==> src/rtl/moldudp64_pkg.sv <==
`default_nettype none
// ============================================================================
//  Package     : moldudp64_pkg
//  Description : Shared field widths, FSM encoding and lane helper for the
//                MoldUDP64 header parser.
//  Revision    : 1.0  initial release
// ============================================================================
package moldudp64_pkg;

    localparam int SESSION_W          = 80;
    localparam int SEQ_W              = 64;
    localparam int MSG_CNT_W          = 16;
    localparam int HDR_BYTES          = 20;
    localparam logic [15:0] MSG_CNT_EOS = 16'hFFFF;

    typedef enum logic [2:0] {
        H0      = 3'd0,
        H1      = 3'd1,
        H2      = 3'd2,
        PAYLOAD = 3'd3,
        DROP    = 3'd4
    } hdr_fsm_e;

    // Network byte k of a 64-bit beat (lane 0 sits in the top byte)
    function automatic logic [7:0] lane_byte(input logic [63:0] beat, input int k);
        return beat[63-8*k -: 8];
    endfunction

endpackage
`default_nettype wire

==> src/rtl/endian_flip.sv <==
`default_nettype none
// ============================================================================
//  Module      : endian_flip
//  Description : Reverses the byte order of a B-byte word.
//  Revision    : 1.0  initial release
// ============================================================================
module endian_flip #(
    parameter int B = 8
) (
    input  logic [8*B-1:0] in_i,
    output logic [8*B-1:0] out_o
);

    genvar i;
    generate
        for (i = 0; i < B; i++) begin : g_byte
            assign out_o[8*i +: 8] = in_i[8*(B-1-i) +: 8];
        end
    endgenerate

endmodule
`default_nettype wire

==> src/rtl/moldudp64_header_parser.sv <==
`default_nettype none
// ============================================================================
//  Module      : moldudp64_header_parser
//  Description : Strips the 20-byte MoldUDP64 header from a 64-bit beat
//                stream, presents Session / Sequence / Message Count and
//                tracks the expected sequence number across packets.
//  Revision    : 1.0  initial release
// ============================================================================
module moldudp64_header_parser
    import moldudp64_pkg::*;
#(
    parameter int DATA_W    = 64,
    parameter int KEEP_W    = 8,
    parameter int SEQ_CHECK = 1
) (
    input  logic                 clk,
    input  logic                 reset,
    input  logic                 valid_i,
    output logic                 ready_o,
    input  logic [DATA_W-1:0]    data_i,
    input  logic [KEEP_W-1:0]    keep_i,
    input  logic                 last_i,
    output logic                 valid_o,
    input  logic                 ready_i,
    output logic [DATA_W-1:0]    data_o,
    output logic [KEEP_W-1:0]    keep_o,
    output logic                 last_o,
    output logic                 hdr_v_o,
    output logic [SESSION_W-1:0] session_o,
    output logic [SEQ_W-1:0]     seq_o,
    output logic [MSG_CNT_W-1:0] msg_cnt_o,
    output logic                 heartbeat_o,
    output logic                 eos_o,
    output logic                 seq_gap_o,
    output logic                 hdr_err_o
);

    hdr_fsm_e               state_q, state_d;
    logic [63:0]            hold0_q, hold0_d, hold1_q, hold1_d;
    logic                   valid_q, valid_d, last_q, last_d;
    logic [DATA_W-1:0]      data_q, data_d;
    logic [KEEP_W-1:0]      keep_q, keep_d;
    logic                   hdr_v_q, hdr_v_d, hdr_err_q, hdr_err_d;
    logic [SESSION_W-1:0]   session_q, session_d;
    logic [SEQ_W-1:0]       seq_q, seq_d;
    logic [MSG_CNT_W-1:0]   msg_cnt_q, msg_cnt_d;

    logic                   w_accept;
    logic                   w_hdr_ok;
    logic [SEQ_W-1:0]       w_seq_raw, w_seq_host;
    logic [MSG_CNT_W-1:0]   w_cnt_raw, w_cnt_host;

    assign ready_o  = ~valid_q | ready_i;
    assign w_accept = valid_i & ready_o;

    // Gather field bytes in arrival order (byte 0 in the low byte) for flipping
    always_comb begin
        w_seq_raw = '0;
        for (int i = 0; i < 6; i++) begin
            w_seq_raw[8*i +: 8] = lane_byte(hold1_q, i + 2);
        end
        w_seq_raw[55:48] = lane_byte(data_i, 0);
        w_seq_raw[63:56] = lane_byte(data_i, 1);
        w_cnt_raw        = {lane_byte(data_i, 3), lane_byte(data_i, 2)};
    end

    endian_flip #(.B(8)) u_seq_flip (.in_i(w_seq_raw), .out_o(w_seq_host));
    endian_flip #(.B(2)) u_cnt_flip (.in_i(w_cnt_raw), .out_o(w_cnt_host));

    // Header FSM and output-stage next-state; advances on accepted beats only
    always_comb begin
        state_d   = state_q;
        hold0_d   = hold0_q;
        hold1_d   = hold1_q;
        valid_d   = valid_q & ~ready_i;
        data_d    = data_q;
        keep_d    = keep_q;
        last_d    = last_q;
        hdr_v_d   = 1'b0;
        hdr_err_d = 1'b0;
        session_d = session_q;
        seq_d     = seq_q;
        msg_cnt_d = msg_cnt_q;
        w_hdr_ok  = 1'b0;
        if (w_accept) begin
            case (state_q)
                H0: begin
                    if (keep_i == '1 && !last_i) begin
                        hold0_d = data_i;
                        state_d = H1;
                    end else begin
                        hdr_err_d = 1'b1;
                    end
                end
                H1: begin
                    if (keep_i == '1 && !last_i) begin
                        hold1_d = data_i;
                        state_d = H2;
                    end else begin
                        hdr_err_d = 1'b1;
                        state_d   = H0;
                    end
                end
                H2: begin
                    if (keep_i[7:4] == 4'hF) begin
                        w_hdr_ok  = 1'b1;
                        hdr_v_d   = 1'b1;
                        session_d = {hold0_q, hold1_q[63:48]};
                        seq_d     = w_seq_host;
                        msg_cnt_d = w_cnt_host;
                        // Header lanes are zeroed so nothing stale leaks downstream
                        if (keep_i[3:0] != 4'h0) begin
                            valid_d = 1'b1;
                            data_d  = {32'h0, data_i[31:0]};
                            keep_d  = {4'h0, keep_i[3:0]};
                            last_d  = last_i;
                        end
                        state_d = last_i ? H0 : PAYLOAD;
                    end else begin
                        hdr_err_d = 1'b1;
                        state_d   = last_i ? H0 : DROP;
                    end
                end
                PAYLOAD: begin
                    valid_d = 1'b1;
                    data_d  = data_i;
                    keep_d  = keep_i;
                    last_d  = last_i;
                    if (last_i) state_d = H0;
                end
                DROP: begin
                    if (last_i) state_d = H0;
                end
                default: state_d = H0;
            endcase
        end
    end

    // State, output stage and header field registers
    always_ff @(posedge clk) begin
        if (reset) begin
            state_q   <= H0;
            hold0_q   <= '0;
            hold1_q   <= '0;
            valid_q   <= 1'b0;
            data_q    <= '0;
            keep_q    <= '0;
            last_q    <= 1'b0;
            hdr_v_q   <= 1'b0;
            hdr_err_q <= 1'b0;
            session_q <= '0;
            seq_q     <= '0;
            msg_cnt_q <= '0;
        end else begin
            state_q   <= state_d;
            hold0_q   <= hold0_d;
            hold1_q   <= hold1_d;
            valid_q   <= valid_d;
            data_q    <= data_d;
            keep_q    <= keep_d;
            last_q    <= last_d;
            hdr_v_q   <= hdr_v_d;
            hdr_err_q <= hdr_err_d;
            session_q <= session_d;
            seq_q     <= seq_d;
            msg_cnt_q <= msg_cnt_d;
        end
    end

    generate
        if (SEQ_CHECK != 0) begin : g_seq_check
            logic [SEQ_W-1:0] exp_q, exp_d;
            logic             exp_valid_q, exp_valid_d;
            logic             gap_q, gap_d;

            // Heartbeat and end-of-session packets do not advance the sequence
            always_comb begin
                exp_d       = exp_q;
                exp_valid_d = exp_valid_q;
                gap_d       = gap_q;
                if (w_hdr_ok) begin
                    gap_d       = exp_valid_q & (w_seq_host != exp_q);
                    exp_d       = w_seq_host +
                                  ((w_cnt_host == 16'h0 || w_cnt_host == MSG_CNT_EOS)
                                   ? 64'd0 : {48'd0, w_cnt_host});
                    exp_valid_d = 1'b1;
                end
            end

            // Expected-sequence tracker registers
            always_ff @(posedge clk) begin
                if (reset) begin
                    exp_q       <= '0;
                    exp_valid_q <= 1'b0;
                    gap_q       <= 1'b0;
                end else begin
                    exp_q       <= exp_d;
                    exp_valid_q <= exp_valid_d;
                    gap_q       <= gap_d;
                end
            end

            assign seq_gap_o = gap_q;
        end else begin : g_no_seq_check
            assign seq_gap_o = 1'b0;
        end
    endgenerate

    assign valid_o     = valid_q;
    assign data_o      = data_q;
    assign keep_o      = keep_q;
    assign last_o      = last_q;
    assign hdr_v_o     = hdr_v_q;
    assign hdr_err_o   = hdr_err_q;
    assign session_o   = session_q;
    assign seq_o       = seq_q;
    assign msg_cnt_o   = msg_cnt_q;
    assign heartbeat_o = (msg_cnt_q == 16'h0);
    assign eos_o       = (msg_cnt_q == MSG_CNT_EOS);

endmodule
`default_nettype wire

==> config.mk <==
export PLATFORM = asap7
export DESIGN_NAME = moldudp64_header_parser
export DESIGN_NICKNAME = d
export VERILOG_FILES = /design/src/rtl/moldudp64_pkg.sv /design/src/rtl/endian_flip.sv /design/src/rtl/moldudp64_header_parser.sv
export SDC_FILE = /design/constraint.sdc
export NUM_CORES = 1
export LEC_CHECK = 0
export BUFFER_PORTS_ARGS = -buffer_cell BUFx2_ASAP7_75t_R
export CAP_MARGIN = 40
export CORE_MARGIN = 2
export CORE_UTILIZATION = 58
export CORNER = BC
export CTS_BUF_LIST = BUFx4_ASAP7_75t_R BUFx8_ASAP7_75t_R
export CTS_CLUSTER_DIAMETER = 10
export DETAILED_ROUTE_END_ITERATION = 10
export PLACE_DENSITY = 0.81
export SYNTH_ARGS = -nofsm -noshare
export SYNTH_HDL_FRONTEND = slang
export SYNTH_SLANG_ARGS = --single-unit
==> constraint.sdc <==
# times in ps, capacitances in fF
create_clock -name clk -period 410 [get_ports clk]
set_clock_uncertainty 10 [all_clocks]
set_input_delay 82 -clock clk [delete_from_list [all_inputs] [get_ports clk]]
set_output_delay 82 -clock clk [all_outputs]
set_load 0.5 [all_outputs]
==> results of run 1 <==
## worst paths after layout
path	slack (ps)	end	cells past startpoint
hold / removal	26	seq_o[47]	1
setup / recovery	65	g_seq_check.exp_q[37]	12
setup reg to reg	67	g_seq_check.exp_q[57]	9
hold reg to reg	26	seq_o[47]	1
## cells in the mapped netlist, drive strengths merged, types with 33 or more instances
library cell | number | area (µm²)
AND2 | 86 | 7.52
XOR2 | 56 | 8.98
XNOR2 | 49 | 7.86
AO21 | 61 | 5.35
OR4 | 49 | 5.00
OR3 | 42 | 3.67
NOR2 | 66 | 5.77
INV | 322 | 14.1
BUF | 227 | 17.0
DFFHQN | 433 | 126
AND3 | 33 | 2.89
AO22 | 45 | 5.90
AND4 | 33 | 3.37
NAND2 | 342 | 29.9
OA211 | 358 | 41.8
## cells by family after synthesis
group	Yosys count
and+or+nand+nor	718
adders and majority gates	5
DFF	433
xor gates and xnor gates	105
AOI/OAI and AO/OA	598
buffers and inverters	549
## per-stage QoR
| stage | util | hold slack [ps] | total power, µW | instance area (µm²) |
|---|---|---|---|---|
| 2_1_floorplan | - | 25.1 | 1840 | 314 |
| 3_3_place_gp | 0.624 | 26.2 | 1890 | 333 |
| 3_5_place_dp | 0.624 | 26.4 | 1890 | 333 |
| 4_1_cts | 0.648 | 23.4 | 3200 | 346 |
| 5_1_grt | 0.648 | 23.1 | 3260 | 346 |
| 6_report | 0.648 | 26.4 | 3200 | 346 |
## metal layers
| layer | track usage | share of wire | vias up |
|---|---|---|---|
| M5 | 0.0340 | 0.049 | 0 |
| M2 | 0.277 | 0.33 | 12500 |
| M7 | 0 | 0 | - |
| M6 | 0 | 0 | 0 |
| M3 | 0.249 | 0.47 | 2017 |
| M4 | 0.0510 | 0.15 | 415 |
| M1 | - | - | 8601 |
## state kept, by name, indices dropped and copies added (netlist names)
register / count
last_o: 1
msg_cnt_o: 16
session_o: 80
g_seq_check.exp_valid_q: 1
hold1_q: 64
hdr_v_o: 1
hold0_q: 64
g_seq_check.exp_q: 64
state_q: 3
seq_o: 64
keep_o: 8
valid_o: 1
data_o: 64
hdr_err_o: 1
seq_gap_o: 1
## power by group through the flow
stage / registers, µW / clock network, µW / logic [µW]
finish: 1610 / 1350 / 233
global placement: 1660 / 0 / 228
floorplan: 1660 / 0 / 180
CTS: 1610 / 1350 / 231
global route: 1610 / 1400 / 240
detailed placement: 1660 / 0 / 230
## cell type report
type / count / area share
inverters: 322 / 0.0408
flip-flops and latches: 433 / 0.365
multi-input cells: 1426 / 0.455
repair buffers: 383 / 0.0875
clock inverters: 3 / 0.000759
well taps: 170 / 0.0143
clock buffers: 80 / 0.0365
==> results.cfg, run 1 <==
[placement]
gp_congestion = 0.625
place_ws_ps = 4.55
post-dp-hpwl_um = 5840
portBuffers = 316
post-place-cells = 2734

[global_route]
grt-ovfl-total = 0
grt_pass1_vias = 20800
grt_max_degree = 83
grt_usage = 0.125
grt_pass1_wl_um = 11900

[setup_path]
r2r_start = hold1_q[17]
start_kind = primary input
cp_data_required_time_ps = 457
critPathTopFamily = compound AO/OA/AOI/OAI gates
cp.arrival_ps = 392
criticalPathCategory = in -> reg
critPathSlowestCell = OAI21x1
crit_chain = BUFx2 > BUFx3 > OR4x1 > NOR2x1 > AOI22x1 > BUFx6f > AO32x2 > AO21x2 > AO21x1 > OAI21x1 > OA211x2 > OA31x2
cp_num_buf_inv = 3
max_stage_delay_ps = 41
startpoint = data_i[34]
crit_path_end_kind = register
path_max_fanout = 33

[sta]
tightest_slew_ps = 173
relSlewSlack = 0.460
max_freq_ghz = 2.90
period_needed_ps = 345
rsz0062_at_grt = no
drv_slew = 0
fin_crit_sh = 0.842
setup_violations = 0
setup_slack_ps = 64.7
fin_setup_tns_ps = 0
hold_viol_final = 0

[final_layout]
multiInputGateArea_um2 = 157
layout-drive-gt1-share = 0.419
fill_cells = 2674
final_cells = 2817
final_common_cell = DFFHQNx1
seq_area_um2 = 126
num_antenna_cells = 0
most-common-layout-cells = 433 x DFFHQNx1, 358 x OA211x2, 342 x NAND2x1
synthToLayoutAreaGrowth_pct = 9.96
nNetsFinal = 2692

[route]
vias = 23500
drt-m2-wl_um = 2650
dr_wl_m4_um = 1250
via_per_inst = 8.34
wl_m3_um = 3760
postRouteAntennaNets = 0
wl_per_cell_um = 2.86
drt_pre_antenna_iters = 4
drt_wl_total_um = 8060
drc = 0
drtIter0Drc = 788

[yosys]
async_flop_share = 0
synth_cell_types = 42
yosysSeqAreaShare = 0.402
postSynthAreaPerCell_um2 = 0.131
syn_inst = 2408
syn-cell-area_um2 = 314
yosysWarnings = 1
synth_top_flop_cell = DFFHQNx1
synth_comb_area_leader = compound AO/OA/AOI/OAI gates
synth_fa_ha_area_frac = 0.00209
synth_compound_area_frac = 0.233
synthesis.nets = 2485
synthSimpleGateAreaFrac = 0.211
ys_seq_elements = 433
synth-xor-area-share = 0.0536

[power_and_ir_drop]
swShare = 0.219
pwr-share-comb = 0.073
peakVddDrop_v = 0.00338
power_frac_seq = 0.504
clkPwrFrac = 0.423
power_switching_uw = 699
leakage_uw = 0.237
p_int_uw = 2500
power_density_mw_per_mm2 = 9250

[clock_network]
cts_hold_buf = 0
cts.repair.resized = 0
cts_setup_buffers = 0
clk_pin_slew_ps = 12
clk_latency_ps = 67
clockBufferDepth = 3
tritoncts = done
cts_htree_levels = 2
clockRootBuffer = BUFx8
numCtsBuffers = 49
clkSinkCount = 433

[job]
maxCapViolations = 0

[floorplan]
die-area_um2 = 744
die_h_um = 27.3
start_util = 0.590
core_area_um2 = 533
row_count = 85
ioPinCount = 317
dieWidth_um = 27.3

[run_status]
status = complete, no violations

[worst_hold_path]
hp-start = seq_o[47]
min_path_type = reg -> reg
(Power assumes the default switching activity.)
==> run 2: changes to the inputs <==
- clock period: 410 -> 345 ps (I/O delays scaled with it)
==> run 2 against run 1 <==
Cell area grew 3.2%. First-iteration DRC count shrank 18%. Worst hold slack lost 13 ps. Sequential cell count is the same. Setup slack lost 37 ps. Clock power grew 16%. Die area is the same. Final cell count grew 4.0%. Via count grew 1.9%.
==> results.cfg, run 2 (synthesis results as in run 1) <==
[run_status]
status = complete, no violations

[power_and_ir_drop]
leakage_uw = 0.250
peakVddDrop_v = 0.00317
power_density_mw_per_mm2 = 10600

[sta]
rsz0062_at_grt = no
setup_slack_ps = 28.2
fin_crit_sh = 0.918
tightest_slew_ps = 138
relSlewSlack = 0.568
fin_setup_tns_ps = 0
drv_slew = 0
period_needed_ps = 317
setup_violations = 0
hold_viol_final = 0
max_freq_ghz = 3.16

[route]
drt_pre_antenna_iters = 5
vias = 24000
via_per_inst = 8.17
drtIter0Drc = 649
wl_m3_um = 3880
drt-m2-wl_um = 2700
wl_per_cell_um = 2.78
drc = 0
drt_wl_total_um = 8150
postRouteAntennaNets = 0
dr_wl_m4_um = 1160

[setup_path]
criticalPathCategory = reg -> reg
cp_common_cell = OR3x1
critPathSlowestCell = OR5x1
cp.depth = 9
critPathTopFamily = simple AND/OR/NAND/NOR gates
cp.arrival_ps = 367
path_max_fanout = 7
start_kind = register
worstRegToRegCells = 9
crit_path_end_kind = register
cp_num_buf_inv = 1
max_stage_delay_ps = 47
cp_data_required_time_ps = 395
crit_chain = OR3x1 > OR5x1 > OR3x1 > OR5x1 > OR3x1 > OR3x1 > INVx1 > AND4x1 > OA31x2

[clock_network]
cts_htree_levels = 2
cts.repair.resized = 0
clkSinkCount = 433
cts_hold_buf = 0
clk_latency_ps = 68
clockBufferDepth = 3
clockRootBuffer = BUFx8
numCtsBuffers = 49
cts_setup_buffers = 0
clk_pin_slew_ps = 12
tritoncts = done

[global_route]
grt_usage = 0.127
grt_max_degree = 100
grt_pass1_wl_um = 12100
grt-ovfl-total = 0
grt_pass1_vias = 21400

[final_layout]
synthToLayoutAreaGrowth_pct = 13.5
most-common-layout-cells = 433 x DFFHQNx1, 358 x OA211x2, 342 x NAND2x1
final_cells = 2931
final_common_cell = DFFHQNx1
layout-drive-gt1-share = 0.443
largest_register_ffs = 80
num_antenna_cells = 0
nNetsFinal = 2807

[placement]
post-place-cells = 2849
gp_congestion = 0.625
portBuffers = 316
post-dp-hpwl_um = 6060
place_ws_ps = -23.9

[floorplan]
row_count = 85
dieWidth_um = 27.3
die-area_um2 = 744
ioPinCount = 317
die_h_um = 27.3
core_area_um2 = 533
start_util = 0.590

[worst_hold_path]
worstHoldPathCells = 2
min_path_type = in -> reg

[job]
maxCapViolations = 0
-- run 2: power by group --
part / internal, µW / switching [µW] / total, µW / leakage, µW
registers: 1910 / 6.18 / 1920 / 0.0714
logic: 154 / 153 / 308 / 0.168
clock network: 891 / 673 / 1560 / 0.0105
-- run 2: final timing paths --
path | to | slack, ps | start
worst max register to register | g_seq_check.exp_q[57] | 28 | hold1_q[18]
worst max-delay path | g_seq_check.exp_q[57] | 28 | hold1_q[18]
worst min register to register | seq_o[47] | 26 | seq_o[47]
worst min-delay path | keep_o[2] | 13 | keep_i[2]
-- run 2: cell type report --
cell class	instances	area [µm²]
multi-input combinational	1426	157
timing repair buffer	498	41.5
fill	2652	176
sequential	433	126
clock inverter	4	0.569
inverter	322	14.1
tap	170	4.96
clock buffer	78	12.1
-- run 2: stage by stage --
stage | util | cell area, µm² | total power (µW) | hold WS (ps)
after global routing | 0.669 | 357 | 3860 | 8.97
final | 0.669 | 357 | 3790 | 13.4
after CTS | 0.669 | 357 | 3790 | 10.4
after detailed placement | 0.645 | 344 | 2280 | 26.7
after global placement | 0.645 | 344 | 2280 | 26.2
after floorplan | - | 315 | 2190 | 25.1
-- run 2: routing by layer --
| layer | vias to the layer above | share of wire | global-route usage |
|---|---|---|---|
| M4 | 390 | 0.14 | 0.0456 |
| M7 | - | 0 | 0 |
| M3 | 1928 | 0.48 | 0.257 |
| M6 | 0 | 0.00061 | 0 |
| M1 | 8830 | - | - |
| M5 | 6 | 0.049 | 0.0362 |
| M2 | 12800 | 0.33 | 0.281 |
